**src/rtl/serial_adder.sv**
```systemverilog
// serial_adder: bit-serial unsigned adder, {Cout,Sum} = a + b + cin.
// One full-adder cell (two half-adder stages) processes one bit per clock,
// LSB first. An operation takes WIDTH SHIFT cycles plus one DONE cycle.
// Optional feature: define SERIAL_ADDER_OVF_EN to add the registered
// two's-complement overflow output ovf.
module serial_adder #(
    parameter int unsigned WIDTH = 8
) (
    input  logic             clk,
    input  logic             rst_n,
    input  logic             start,
    input  logic [WIDTH-1:0] a,
    input  logic [WIDTH-1:0] b,
    input  logic             cin,
    output logic             busy,
    output logic             done,
    output logic [WIDTH-1:0] Sum,
    output logic             Cout
`ifdef SERIAL_ADDER_OVF_EN
    ,
    output logic             ovf
`endif
);

    localparam int unsigned       CNT_W    = (WIDTH > 1) ? $clog2(WIDTH) : 1;
    localparam logic [CNT_W-1:0]  CNT_LAST = CNT_W'(WIDTH - 1);

    typedef enum logic [1:0] {
        IDLE  = 2'd0,
        SHIFT = 2'd1,
        DONE  = 2'd2
    } state_t;

    state_t             state;
    state_t             state_next;

    logic [WIDTH-1:0]   a_sh;
    logic [WIDTH-1:0]   b_sh;
    logic [WIDTH-1:0]   res_sh;
    logic               carry;
    logic [CNT_W-1:0]   cnt;

    logic               load;
    logic               shift_en;
    logic               last_bit;

    logic               ha0_s;
    logic               ha0_c;
    logic               fa_s;
    logic               fa_c;

    // Full-adder cell as two cascaded half adders on the operand LSBs and carry FF
    always_comb begin
        ha0_s = a_sh[0] ^ b_sh[0];
        ha0_c = a_sh[0] & b_sh[0];
        fa_s  = ha0_s ^ carry;
        fa_c  = ha0_c | (ha0_s & carry);
    end

    // State register
    always_ff @(posedge clk or negedge rst_n) begin
        if (!rst_n) begin
            state <= IDLE;
        end else begin
            state <= state_next;
        end
    end

    // Next-state logic and datapath strobes
    always_comb begin
        state_next = state;
        load       = 1'b0;
        shift_en   = 1'b0;
        last_bit   = 1'b0;
        case (state)
            IDLE: begin
                if (start) begin
                    load       = 1'b1;
                    state_next = SHIFT;
                end
            end
            SHIFT: begin
                shift_en = 1'b1;
                if (cnt == CNT_LAST) begin
                    last_bit   = 1'b1;
                    state_next = DONE;
                end
            end
            DONE: begin
                state_next = IDLE;
            end
            default: begin
                state_next = IDLE;
            end
        endcase
    end

    // Registered status flags, aligned with the state they describe
    always_ff @(posedge clk or negedge rst_n) begin
        if (!rst_n) begin
            busy <= 1'b0;
            done <= 1'b0;
        end else begin
            busy <= (state_next == SHIFT);
            done <= (state_next == DONE);
        end
    end

    // Operand shift registers: captured on accept, shifted right each SHIFT cycle
    always_ff @(posedge clk or negedge rst_n) begin
        if (!rst_n) begin
            a_sh <= '0;
            b_sh <= '0;
        end else if (load) begin
            a_sh <= a;
            b_sh <= b;
        end else if (shift_en) begin
            a_sh <= a_sh >> 1;
            b_sh <= b_sh >> 1;
        end
    end

    // Carry flip-flop: seeded with cin, then follows the cell's carry-out
    always_ff @(posedge clk or negedge rst_n) begin
        if (!rst_n) begin
            carry <= 1'b0;
        end else if (load) begin
            carry <= cin;
        end else if (shift_en) begin
            carry <= fa_c;
        end
    end

    // Bit counter over the WIDTH SHIFT cycles
    always_ff @(posedge clk or negedge rst_n) begin
        if (!rst_n) begin
            cnt <= '0;
        end else if (load) begin
            cnt <= '0;
        end else if (shift_en) begin
            cnt <= cnt + CNT_W'(1);
        end
    end

    // Result shift register: sum bits enter at the MSB and move toward bit 0
    always_ff @(posedge clk or negedge rst_n) begin
        if (!rst_n) begin
            res_sh <= '0;
        end else if (load) begin
            res_sh <= '0;
        end else if (shift_en) begin
            res_sh <= {fa_s, res_sh[WIDTH-1:1]};
        end
    end

    // Visible result: updated only on entry to DONE, including the final bit
    always_ff @(posedge clk or negedge rst_n) begin
        if (!rst_n) begin
            Sum  <= '0;
            Cout <= 1'b0;
        end else if (last_bit) begin
            Sum  <= {fa_s, res_sh[WIDTH-1:1]};
            Cout <= fa_c;
        end
    end

`ifdef SERIAL_ADDER_OVF_EN
    // Signed overflow: carry into the MSB (carry FF at the last bit) xor carry out
    always_ff @(posedge clk or negedge rst_n) begin
        if (!rst_n) begin
            ovf <= 1'b0;
        end else if (last_bit) begin
            ovf <= carry ^ fa_c;
        end
    end
`endif

endmodule
```
**config.mk**
```make
export PLATFORM = ihp-sg13g2
export DESIGN_NAME = serial_adder
export DESIGN_NICKNAME = d
export VERILOG_FILES = /design/src/rtl/serial_adder.sv
export SDC_FILE = /design/constraint.sdc
export NUM_CORES = 1
export LEC_CHECK = 0
export BUFFER_PORTS_ARGS = -buffer_cell sg13g2_buf_2
export CORE_MARGIN = 20
export CORE_UTILIZATION = 49
export DETAILED_ROUTE_END_ITERATION = 6
export PLACE_DENSITY = 0.76
export SETUP_SLACK_MARGIN = 0.1
export SYNTH_ARGS = -nofsm -noshare
export SYNTH_HDL_FRONTEND = slang
export SYNTH_SLANG_ARGS = --single-unit
```
**constraint.sdc**
```tcl
create_clock -name clk -period 0.8 [get_ports clk]
set_input_delay 0.04 -clock clk [delete_from_list [all_inputs] [get_ports clk]]
set_output_delay 0.04 -clock clk [all_outputs]
set_load 0.02 [all_outputs]
```
==> flow_summary.json, run 1 <==
{
  "timing.fmax_mhz": 1190,
  "worstPathMaxFanout": 6,
  "p_comb_share_pct": 33.0,
  "routed-via-count": 1487,
  "track_usage_pct": 6.74,
  "drc": 0,
  "area.growth.synth_to_final_pct": 36.0,
  "timing_worst_setup_path_type": "flip-flop to flip-flop",
  "ios": 31,
  "global_route_wire_length_before_repair_um": 10200,
  "synth.net_count": 175,
  "synth_comb_area_leader": "compound AO/OA/AOI/OAI gates",
  "placementRows": 20,
  "post_synth_xor_area_fraction_pct": 0.946,
  "cts_sink_cnt": 38,
  "core_region_area_um2": 5950,
  "die_h_um": 119,
  "setup_ws_ns": -0.0428,
  "timing.final.crit_period_ns": 0.843,
  "timing.critical_path.from_type": "flip-flop",
  "synth_sequential_area_ratio_pct": 60.7,
  "power_switching_uw": 1810,
  "final_common_cell": "buf_2",
  "metal3RoutedLength_um": 2710,
  "drt-vias-per-instance": 6.33,
  "data_required_time_at_the_worst_endpoint_ns": 0.90,
  "cts_root_buffer": "buf_4",
  "slew_headroom_pct": 94.2,
  "cts_tree": "done",
  "rsz_0062_raised_after_global_routing": "true",
  "fillCellCount": 264,
  "synth_top_cell_by_area": "dfrbpq_1",
  "postLayoutCoreUtil_pct": 70.2,
  "largest_net_degree_at_the_start_of_global_routing": 9,
  "tap_cells": 0,
  "hold_class": "primary input to flip-flop",
  "yosys_register_bits": 38,
  "ys_types": 23,
  "share_clk_of_total_power_pct": 13.3,
  "power.total_uw": 7190,
  "synth_top_flop_cell": "dfrbpq_1",
  "max_cap_violations": 0,
  "cellLeakagePower_uw": 0.148,
  "syn_area_per_cell_um2": 19.8,
  "peakVddDrop_mv": 7.21,
  "syn-cell-area_um2": 3070,
  "cts.reportedPaths.clkPinSlew_ns": 0.04,
  "run_status": "finished, violations left",
  "power_per_cell_area_nw_per_um2": 1720,
  "sw_frac_of_total_pct": 25.1,
  "power.share.sequential_pct": 53.8,
  "clkLatencyLatePin_ns": 0.23,
  "drt-metal2-wl_um": 3410,
  "initial_utilization_pct": 51.6,
  "routabilityCongestion": 0.507,
  "final_nets": 250,
  "synth.top_cells.by_area": "dfrbpq_1, o21ai_1, a22oi_1",
  "synth_simple_gate_area_share_pct": 7.33,
  "muxShareOfSynthArea_pct": 5.91,
  "violations": "setup timing",
  "detailroute.wirelength.metal4_um": 388,
  "slew_violations": 0,
  "number_of_antenna_violations_at_the_first_check_in_global_routing": 0,
  "worstMarginPinSlew_ns": 0.146,
  "finalSetupViolations": 19,
  "hpwlAfterDp_um": 4340,
  "hold_violations": 0,
  "numPortBuffers": 30,
  "insertedDiodeCount": 0,
  "synthCells": 155,
  "htreeDepth": 3,
  "ctsLongestPathBuffers": 2,
  "finClkSkew_ns": 0.0101,
  "drt_wl_total_um": 6510,
  "drv_fanout": 0,
  "avgRoutedWirePerCell_um": 27.7,
  "grt_remaining_overflow": 0,
  "tritoncts.num_buffers": 9,
  "yosys_top_cell_area_share_pct": 60.7,
  "drt.antenna.violating_nets": 0,
  "cp-end-kind": "flip-flop",
  "vias_in_the_first_global_route": 1532,
  "ys_warn_count": 1,
  "dieArea_um2": 14200,
  "first_iter_violations": 57,
  "period_share_pct": 105,
  "synth_compound_area_share_pct": 20.9,
  "int_power_uw": 5390,
  "number_of_iterations_in_the_first_detailed_routing_pass": 5,
  "fraction_of_layout_cells_with_a_size_suffix_above_1_pct": 33.6,
  "die_w_um": 119,
  "final_cell_mix": "buf_2, dfrbpq_1, o21ai_1, a22oi_1, buf_1",
  "arrival_time_of_data_at_the_critical_path_endpoint_ns": 0.94
}
## routing by layer
| layer | share of wire (%) | track usage, % | up-vias |
|---|---|---|---|
| Metal5 | 0 | 0 | - |
| Metal2 | 52 | 18.3 | 690 |
| Metal1 | - | - | 743 |
| Metal3 | 42 | 9.45 | 54 |
| Metal4 | 6.0 | 0.442 | 0 |
## Yosys cell counts, types with 3 or more instances
cell      count
dfrbpq_1     38
o21ai_1      34
a22oi_1      20
mux2_1       10
a21o_1        7
inv_1         7
and2_1        6
buf_2         5
a21oi_1       3
buf_1         3
nand2_1       3
nor2_1        3
## flip-flops by register name (all words and copies together), names as in the netlist
| signal | count |
|---|---|
| b_sh | 8 |
| Cout | 1 |
| busy | 1 |
| Sum | 8 |
| res_sh | 7 |
| carry | 1 |
| done | 1 |
| cnt | 3 |
| a_sh | 8 |
## path summary, 6_finish.rpt
path                       startpoint      end  slack [ns]  depth (start not counted)
max                              busy   Sum[1]       -0.04                          4
min                              a[6]  a_sh[6]        0.03                          3
max reg2reg                      busy   Sum[1]       -0.04                          4
min reg2reg                   a_sh[1]  a_sh[1]        0.30                          2
max in group asynchronous       rst_n     busy        0.15                          4
min in group asynchronous       rst_n  b_sh[4]        0.37                          2
## critical path, cell delays in order, from the launching register on
cell	delay, ns
dfrbpq_2	0.21
nor2b_2	0.15
nand2_2	0.12
buf_8	0.11
mux2_1	0.13
## repair_timing
item / in CTS / in global routing
endpoints found under the hold margin: 2 / 0
setup buffers: 7 / 4
endpoints found under the setup margin: 36 / 39
pin swaps: 10 / 8
gates resized for setup: 30 / 8
hold buffers: 1 / 0
## cells by family after synthesis
family	after synthesis
simple gates	24
buf+inv	17
compound gates	64
xor+xnor	2
flops	38
mux	10
## power by group through the flow
| stage | combinational [uW] | sequential [uW] | clock [uW] |
|---|---|---|---|
| CTS | 2190 | 3850 | 962 |
| finish | 2370 | 3870 | 957 |
| floorplan | 1050 | 3930 | 0 |
| global route | 2550 | 3920 | 1040 |
| detailed placement | 1720 | 3890 | 0 |
| global placement | 1640 | 3870 | 0 |
## metrics by stage
stage	TNS, ns	worst slack [ns]	cells	hold WS [ns]	cell area (um2)
5_1_grt	-1.53	-0.0856	235	0.00433	4170
3_5_place_dp	-0.354	-0.0457	207	0.232	3580
3_3_place_gp	0	0.0137	207	0.227	3580
6_report	-0.428	-0.0428	235	0.0273	4170
4_1_cts	-0.0583	-0.0181	231	0.0109	4070
2_1_floorplan	-0.342	-0.0625	155	0.137	3130
## final cells by class
class / count / area (um2) / area share, %
Sequential cell: 38 / 1870 / 44.7
Multi-Input combinational cell: 100 / 1090 / 26.0
Timing Repair Buffer: 73 / 978 / 23.4
Clock buffer: 14 / 167 / 4.00
Inverter: 8 / 67.1 / 1.61
Clock inverter: 2 / 10.9 / 0.261
No activity file was read; power rests on OpenSTA's default activity.
==> run 2: changes to the inputs <==
--- a/config.mk
+++ b/config.mk
@@ -11,6 +11,7 @@
 export DETAILED_ROUTE_END_ITERATION = 6
 export PLACE_DENSITY = 0.76
 export SETUP_SLACK_MARGIN = 0.1
+export SKIP_LAST_GASP = 1
 export SYNTH_ARGS = -nofsm -noshare
 export SYNTH_HDL_FRONTEND = slang
 export SYNTH_SLANG_ARGS = --single-unit
==> flow_summary.json, run 2 (same netlist as run 1, synthesis figures left out) <==
{
  "slew_headroom_pct": 94.1,
  "totalNegativeSetupSlack_ns": -0.403,
  "p_comb_share_pct": 32.6,
  "ctsLongestPathBuffers": 2,
  "fraction_of_layout_cells_with_a_size_suffix_above_1_pct": 34.5,
  "number_of_iterations_in_the_first_detailed_routing_pass": 4,
  "drt-vias-per-instance": 6.29,
  "arrival_time_of_data_at_the_critical_path_endpoint_ns": 0.96,
  "hpwlAfterDp_um": 4340,
  "max_cap_violations": 0,
  "first_iter_violations": 69,
  "placementRows": 20,
  "power_switching_uw": 1810,
  "top_regs": "Sum x8, a_sh x8, b_sh x8",
  "timing.fmax_mhz": 1170,
  "finClkSkew_ns": 0.0104,
  "final_common_cell": "buf_2",
  "timing_worst_setup_path_type": "flip-flop to flip-flop",
  "global_route_wire_length_before_repair_um": 9840,
  "tritoncts.num_buffers": 9,
  "clkLatencyLatePin_ns": 0.23,
  "die_w_um": 119,
  "avgRoutedWirePerCell_um": 27.1,
  "postLayoutCoreUtil_pct": 69.4,
  "cp-end-kind": "flip-flop",
  "hold_violations": 0,
  "cts_root_buffer": "buf_4",
  "htreeDepth": 3,
  "hold_class": "primary input to flip-flop",
  "largest_net_degree_at_the_start_of_global_routing": 9,
  "share_clk_of_total_power_pct": 13.4,
  "number_of_antenna_violations_at_the_first_check_in_global_routing": 0,
  "post-place-ws_ns": -0.0457,
  "worstPathMaxFanout": 6,
  "rsz_0062_raised_after_global_routing": "true",
  "int_power_uw": 5340,
  "drt_wl_total_um": 6360,
  "die_h_um": 119,
  "drt.antenna.violating_nets": 0,
  "peakVddDrop_mv": 20.5,
  "cellLeakagePower_uw": 0.150,
  "dieArea_um2": 14200,
  "area.growth.synth_to_final_pct": 34.6,
  "routabilityCongestion": 0.507,
  "final_nets": 250,
  "fillCellCount": 268,
  "finalSetupViolations": 19,
  "timing.critical_path.from_type": "flip-flop",
  "timing.final.crit_period_ns": 0.855,
  "initial_utilization_pct": 51.6,
  "setup_ws_ns": -0.0547,
  "sw_frac_of_total_pct": 25.3,
  "grt_remaining_overflow": 0,
  "routed-via-count": 1479,
  "core_region_area_um2": 5950,
  "power.share.sequential_pct": 53.9,
  "track_usage_pct": 6.45,
  "final_cell_mix": "buf_2, dfrbpq_1, o21ai_1, a22oi_1, buf_1",
  "drc": 0,
  "data_required_time_at_the_worst_endpoint_ns": 0.90,
  "ios": 31,
  "worstMarginPinSlew_ns": 0.147,
  "insertedDiodeCount": 0,
  "run_status": "finished, violations left",
  "numPortBuffers": 30,
  "vias_in_the_first_global_route": 1542,
  "cts_sink_cnt": 38,
  "power_per_cell_area_nw_per_um2": 1730,
  "slew_violations": 0,
  "period_share_pct": 107,
  "drv_fanout": 0,
  "tap_cells": 0,
  "cts_tree": "done",
  "violations": "setup timing",
  "cts.reportedPaths.clkPinSlew_ns": 0.05
}
## run 2: cell type report
class,count,area (um2),share of cell area (%)
flip-flops and latches,38,1870,45.2
inverters,8,74.4,1.80
clock inverters,2,10.9,0.264
repair buffers,73,918,22.2
multi-input cells,100,1090,26.5
clock buffers,14,167,4.04
## run 2: critical path: stages, from the launching register on
cell and delay [ns]:
dfrbpq_2 0.20, nor2b_2 0.15, nand2_2 0.13, buf_8 0.12, mux2_1 0.13
## run 2: worst paths after layout
| path | slack, ns | startpoint | endpoint | cells past startpoint |
|---|---|---|---|---|
| worst max register to register | -0.05 | busy | Sum[1] | 4 |
| max in group asynchronous | 0.15 | rst_n | a_sh[6] | 4 |
| worst min register to register | 0.30 | a_sh[1] | a_sh[1] | 2 |
| min in group asynchronous | 0.37 | rst_n | b_sh[4] | 2 |
| worst min-delay path | 0.007 | b[7] | b_sh[7] | 3 |
| worst max-delay path | -0.05 | busy | Sum[1] | 4 |
## run 2: routing by layer
layer	vias to the layer above	track usage [%]	wire length, um
Metal5	-	0	0
Metal4	0	0.170	247
Metal3	35	9.55	2750
Metal2	698	17.1	3360
Metal1	746	-	-
## run 2: per-stage QoR
stage	total power [uW]	cell area [um2]	hold WS [ns]	cells
floorplan	4980	3130	0.137	155
global placement	5510	3580	0.227	207
detailed placement	5600	3580	0.232	207
CTS	6920	4020	0.0109	231
global route	7450	4130	0.00474	235
finish	7150	4130	0.00741	235
## run 2: what timing repair did
| action | 4_1_cts | 5_1_grt |
|---|---|---|
| pin swaps | 10 | 3 |
| endpoints found under the setup margin | 36 | 39 |
| setup buffers | 7 | 4 |
| hold endpoints to repair | 2 | 0 |
| resized for setup | 26 | 10 |
| hold buffers | 1 | 0 |
## run 2: power by group through the flow
| stage | registers [uW] | clock network, uW | logic, uW |
|---|---|---|---|
| after detailed placement | 3890 | 0 | 1720 |
| final | 3850 | 961 | 2330 |
| after global placement | 3870 | 0 | 1640 |
| after global routing | 3910 | 1040 | 2500 |
| after CTS | 3850 | 962 | 2110 |
| after floorplan | 3930 | 0 | 1050 |
==> run 3: changes to the inputs <==
--- a/config.mk
+++ b/config.mk
@@ -5,6 +5,7 @@
 export SDC_FILE = /design/constraint.sdc
 export NUM_CORES = 1
 export LEC_CHECK = 0
+export ABC_AREA = 1
 export BUFFER_PORTS_ARGS = -buffer_cell sg13g2_buf_2
 export CORE_MARGIN = 20
 export CORE_UTILIZATION = 49
==> flow_summary.json, run 3 <==
{
  "fillCellCount": 267,
  "grt_remaining_overflow": 0,
  "drt-vias-per-instance": 5.46,
  "final_common_cell": "nand2_1",
  "drc": 0,
  "routed-via-count": 1462,
  "period_share_pct": 101,
  "core_region_area_um2": 5910,
  "die_h_um": 119,
  "slew_violations": 0,
  "ios": 31,
  "final_cell_mix": "nand2_1, buf_2, dfrbpq_1, nand2_2, nand3_1",
  "area.growth.synth_to_final_pct": 39.8,
  "dieArea_um2": 14100,
  "peakVddDrop_mv": 10.9,
  "hold_class": "primary input to flip-flop",
  "metal3RoutedLength_um": 2510,
  "tap_cells": 0,
  "cp_top_family": "buffers and inverters",
  "routabilityCongestion": 0.501,
  "multiInputGateArea_um2": 1110,
  "die_w_um": 119,
  "tritoncts.num_buffers": 9,
  "vias_in_the_first_global_route": 1577,
  "slew_headroom_pct": 92.3,
  "htreeDepth": 3,
  "synth_sequential_area_ratio_pct": 61.4,
  "syn_area_per_cell_um2": 16.3,
  "drt_wl_total_um": 6040,
  "drt.antenna.violating_nets": 0,
  "initial_utilization_pct": 51.3,
  "dpl_cell_area_um2": 3490,
  "power.total_uw": 7280,
  "critical_path_s_largest_stage_delay_ns": 0.20,
  "slowest_stage": "dfrbpq_2",
  "cts_sink_cnt": 38,
  "number_of_antenna_violations_at_the_first_check_in_global_routing": 0,
  "synth_top_cell_by_area": "dfrbpq_1",
  "final_nets": 283,
  "drt-metal2-wl_um": 3480,
  "violations": "setup timing",
  "syn-cell-area_um2": 3030,
  "drv_fanout": 0,
  "placementRows": 20,
  "run_status": "finished, violations left",
  "top_regs": "Sum x8, a_sh x8, b_sh x8",
  "cts_root_buffer": "buf_4",
  "post-place-ws_ns": -0.0196,
  "synth.top_cells.by_area": "dfrbpq_1, nand2_1, nand3_1",
  "largest_net_degree_at_the_start_of_global_routing": 9,
  "max_cap_violations": 0,
  "yosys_top_cell_area_share_pct": 61.4,
  "hold_violations": 0,
  "synthCells": 186,
  "setup_ws_ns": -0.00416,
  "ys_warn_count": 1,
  "timing.final.crit_period_ns": 0.804,
  "ctsLongestPathBuffers": 2,
  "finalHoldWorstSlack_ns": 0.00585,
  "worstPathMaxFanout": 8,
  "timing.critical_path.from_type": "flip-flop",
  "data_required_time_at_the_worst_endpoint_ns": 0.91,
  "cp-end-kind": "flip-flop",
  "crit_path_cell_trace": "inv_2 > nand3_1 > inv_2 > buf_8 > nand2_2 > nand3_1",
  "number_of_iterations_in_the_first_detailed_routing_pass": 4,
  "detailroute.wirelength.metal4_um": 53,
  "most_common_cell_in_the_netlist": "nand2_1",
  "clkLatencyLatePin_ns": 0.22,
  "insertedDiodeCount": 0,
  "cellLeakagePower_uw": 0.141,
  "fraction_of_layout_cells_with_a_size_suffix_above_1_pct": 41.0,
  "avgRoutedWirePerCell_um": 22.6,
  "layout.cell_area.non_filler_um2": 4240,
  "synth_top_flop_cell": "dfrbpq_1",
  "first_iter_violations": 85,
  "power_per_cell_area_nw_per_um2": 1720,
  "arrival_time_of_data_at_the_critical_path_endpoint_ns": 0.91,
  "ff_latch_area_um2": 1870,
  "numPortBuffers": 30,
  "cp_buf_inv_count": 3,
  "synth.net_count": 206,
  "yosys_register_bits": 38,
  "yosys-top-cells-count": "nand2_1, dfrbpq_1, nand3_1",
  "routed.top_layer": "Metal4",
  "ys_types": 17,
  "global_route_wire_length_before_repair_um": 9600,
  "timing_worst_setup_path_type": "flip-flop to flip-flop",
  "rsz_0062_raised_after_global_routing": "true",
  "worstMarginPinSlew_ns": 0.193,
  "track_usage_pct": 6.14,
  "hpwlAfterDp_um": 3930,
  "cts.reportedPaths.clkPinSlew_ns": 0.05,
  "cts_tree": "done",
  "timing.fmax_mhz": 1240,
  "finClkSkew_ns": 0.00967,
  "finalSetupViolations": 2
}
==> run 3: cell count changes in the layout (fill, tap and decap cells not counted), moves of 10 or more <==
cell	before	now
a22oi_1	20	0
dlygate4sd3_1	1	12
inv_1	7	17
mux2_1	10	0
nand2_1	3	38
nand2_2	1	32
nand3_1	2	19
o21ai_1	34	17
==> run 3: repair_timing <==
action / CTS / global route
gates resized for setup: 38 / 12
endpoints found under the setup margin: 35 / 38
pin swaps: 4 / 4
endpoints found under the hold margin: 8 / 4
setup buffers: 8 / 3
hold buffers: 8 / 4
==> run 3: layout make-up <==
cell class | count | share of cell area (%)
Clock inverter | 2 | 0.257
Sequential cell | 38 | 44.1
Timing Repair Buffer | 73 | 22.1
Inverter | 21 | 3.38
Multi-Input combinational cell | 120 | 26.2
Clock buffer | 14 | 3.94
==> run 3: stage by stage <==
| step | cells | utilization [%] | setup TNS [ns] |
|---|---|---|---|
| floorplan | 186 | - | 0 |
| global placement | 229 | 59.0 | 0 |
| detailed placement | 229 | 59.0 | -0.0410 |
| CTS | 261 | 69.0 | 0 |
| global route | 268 | 71.7 | -0.780 |
| finish | 268 | 71.7 | -0.00757 |
==> run 3: kinds of logic after synthesis <==
family | count (synthesis) | synth area share, %
compound gates | 24 | 7.30
buf+inv | 28 | 7.00
flops | 38 | 61.4
simple gates | 96 | 24.3
==> run 3: path summary, 6_finish.rpt <==
kind,startpoint,end,slack [ns],cells past startpoint
max in group asynchronous,rst_n,res_sh[5],0.49,2
min in group asynchronous,rst_n,a_sh[5],0.03,1
max reg2reg,busy,b_sh[5],-0.004,6
max,busy,b_sh[5],-0.004,6
min,a[6],a_sh[6],0.006,3
min reg2reg,Sum[5],Sum[5],0.29,2
==> run 3: power by group <==
part	total [uW]	switching, uW	internal (uW)
combinational	2440	1250	1190
sequential	3910	283	3630
clock	937	447	490
==> run 3: worst reg2reg max path: stages (launching register included) <==
cell,delay [ns]
dfrbpq_2,0.20
inv_2,0.03
nand3_1,0.14
inv_2,0.12
buf_8,0.12
nand2_2,0.05
nand3_1,0.04
==> run 3: metal layers <==
| layer | up-vias | GRT usage (%) |
|---|---|---|
| Metal3 | 14 | 9.79 |
| Metal2 | 672 | 15.5 |
| Metal5 | - | 0 |
| Metal4 | 0 | 0 |
| Metal1 | 776 | - |
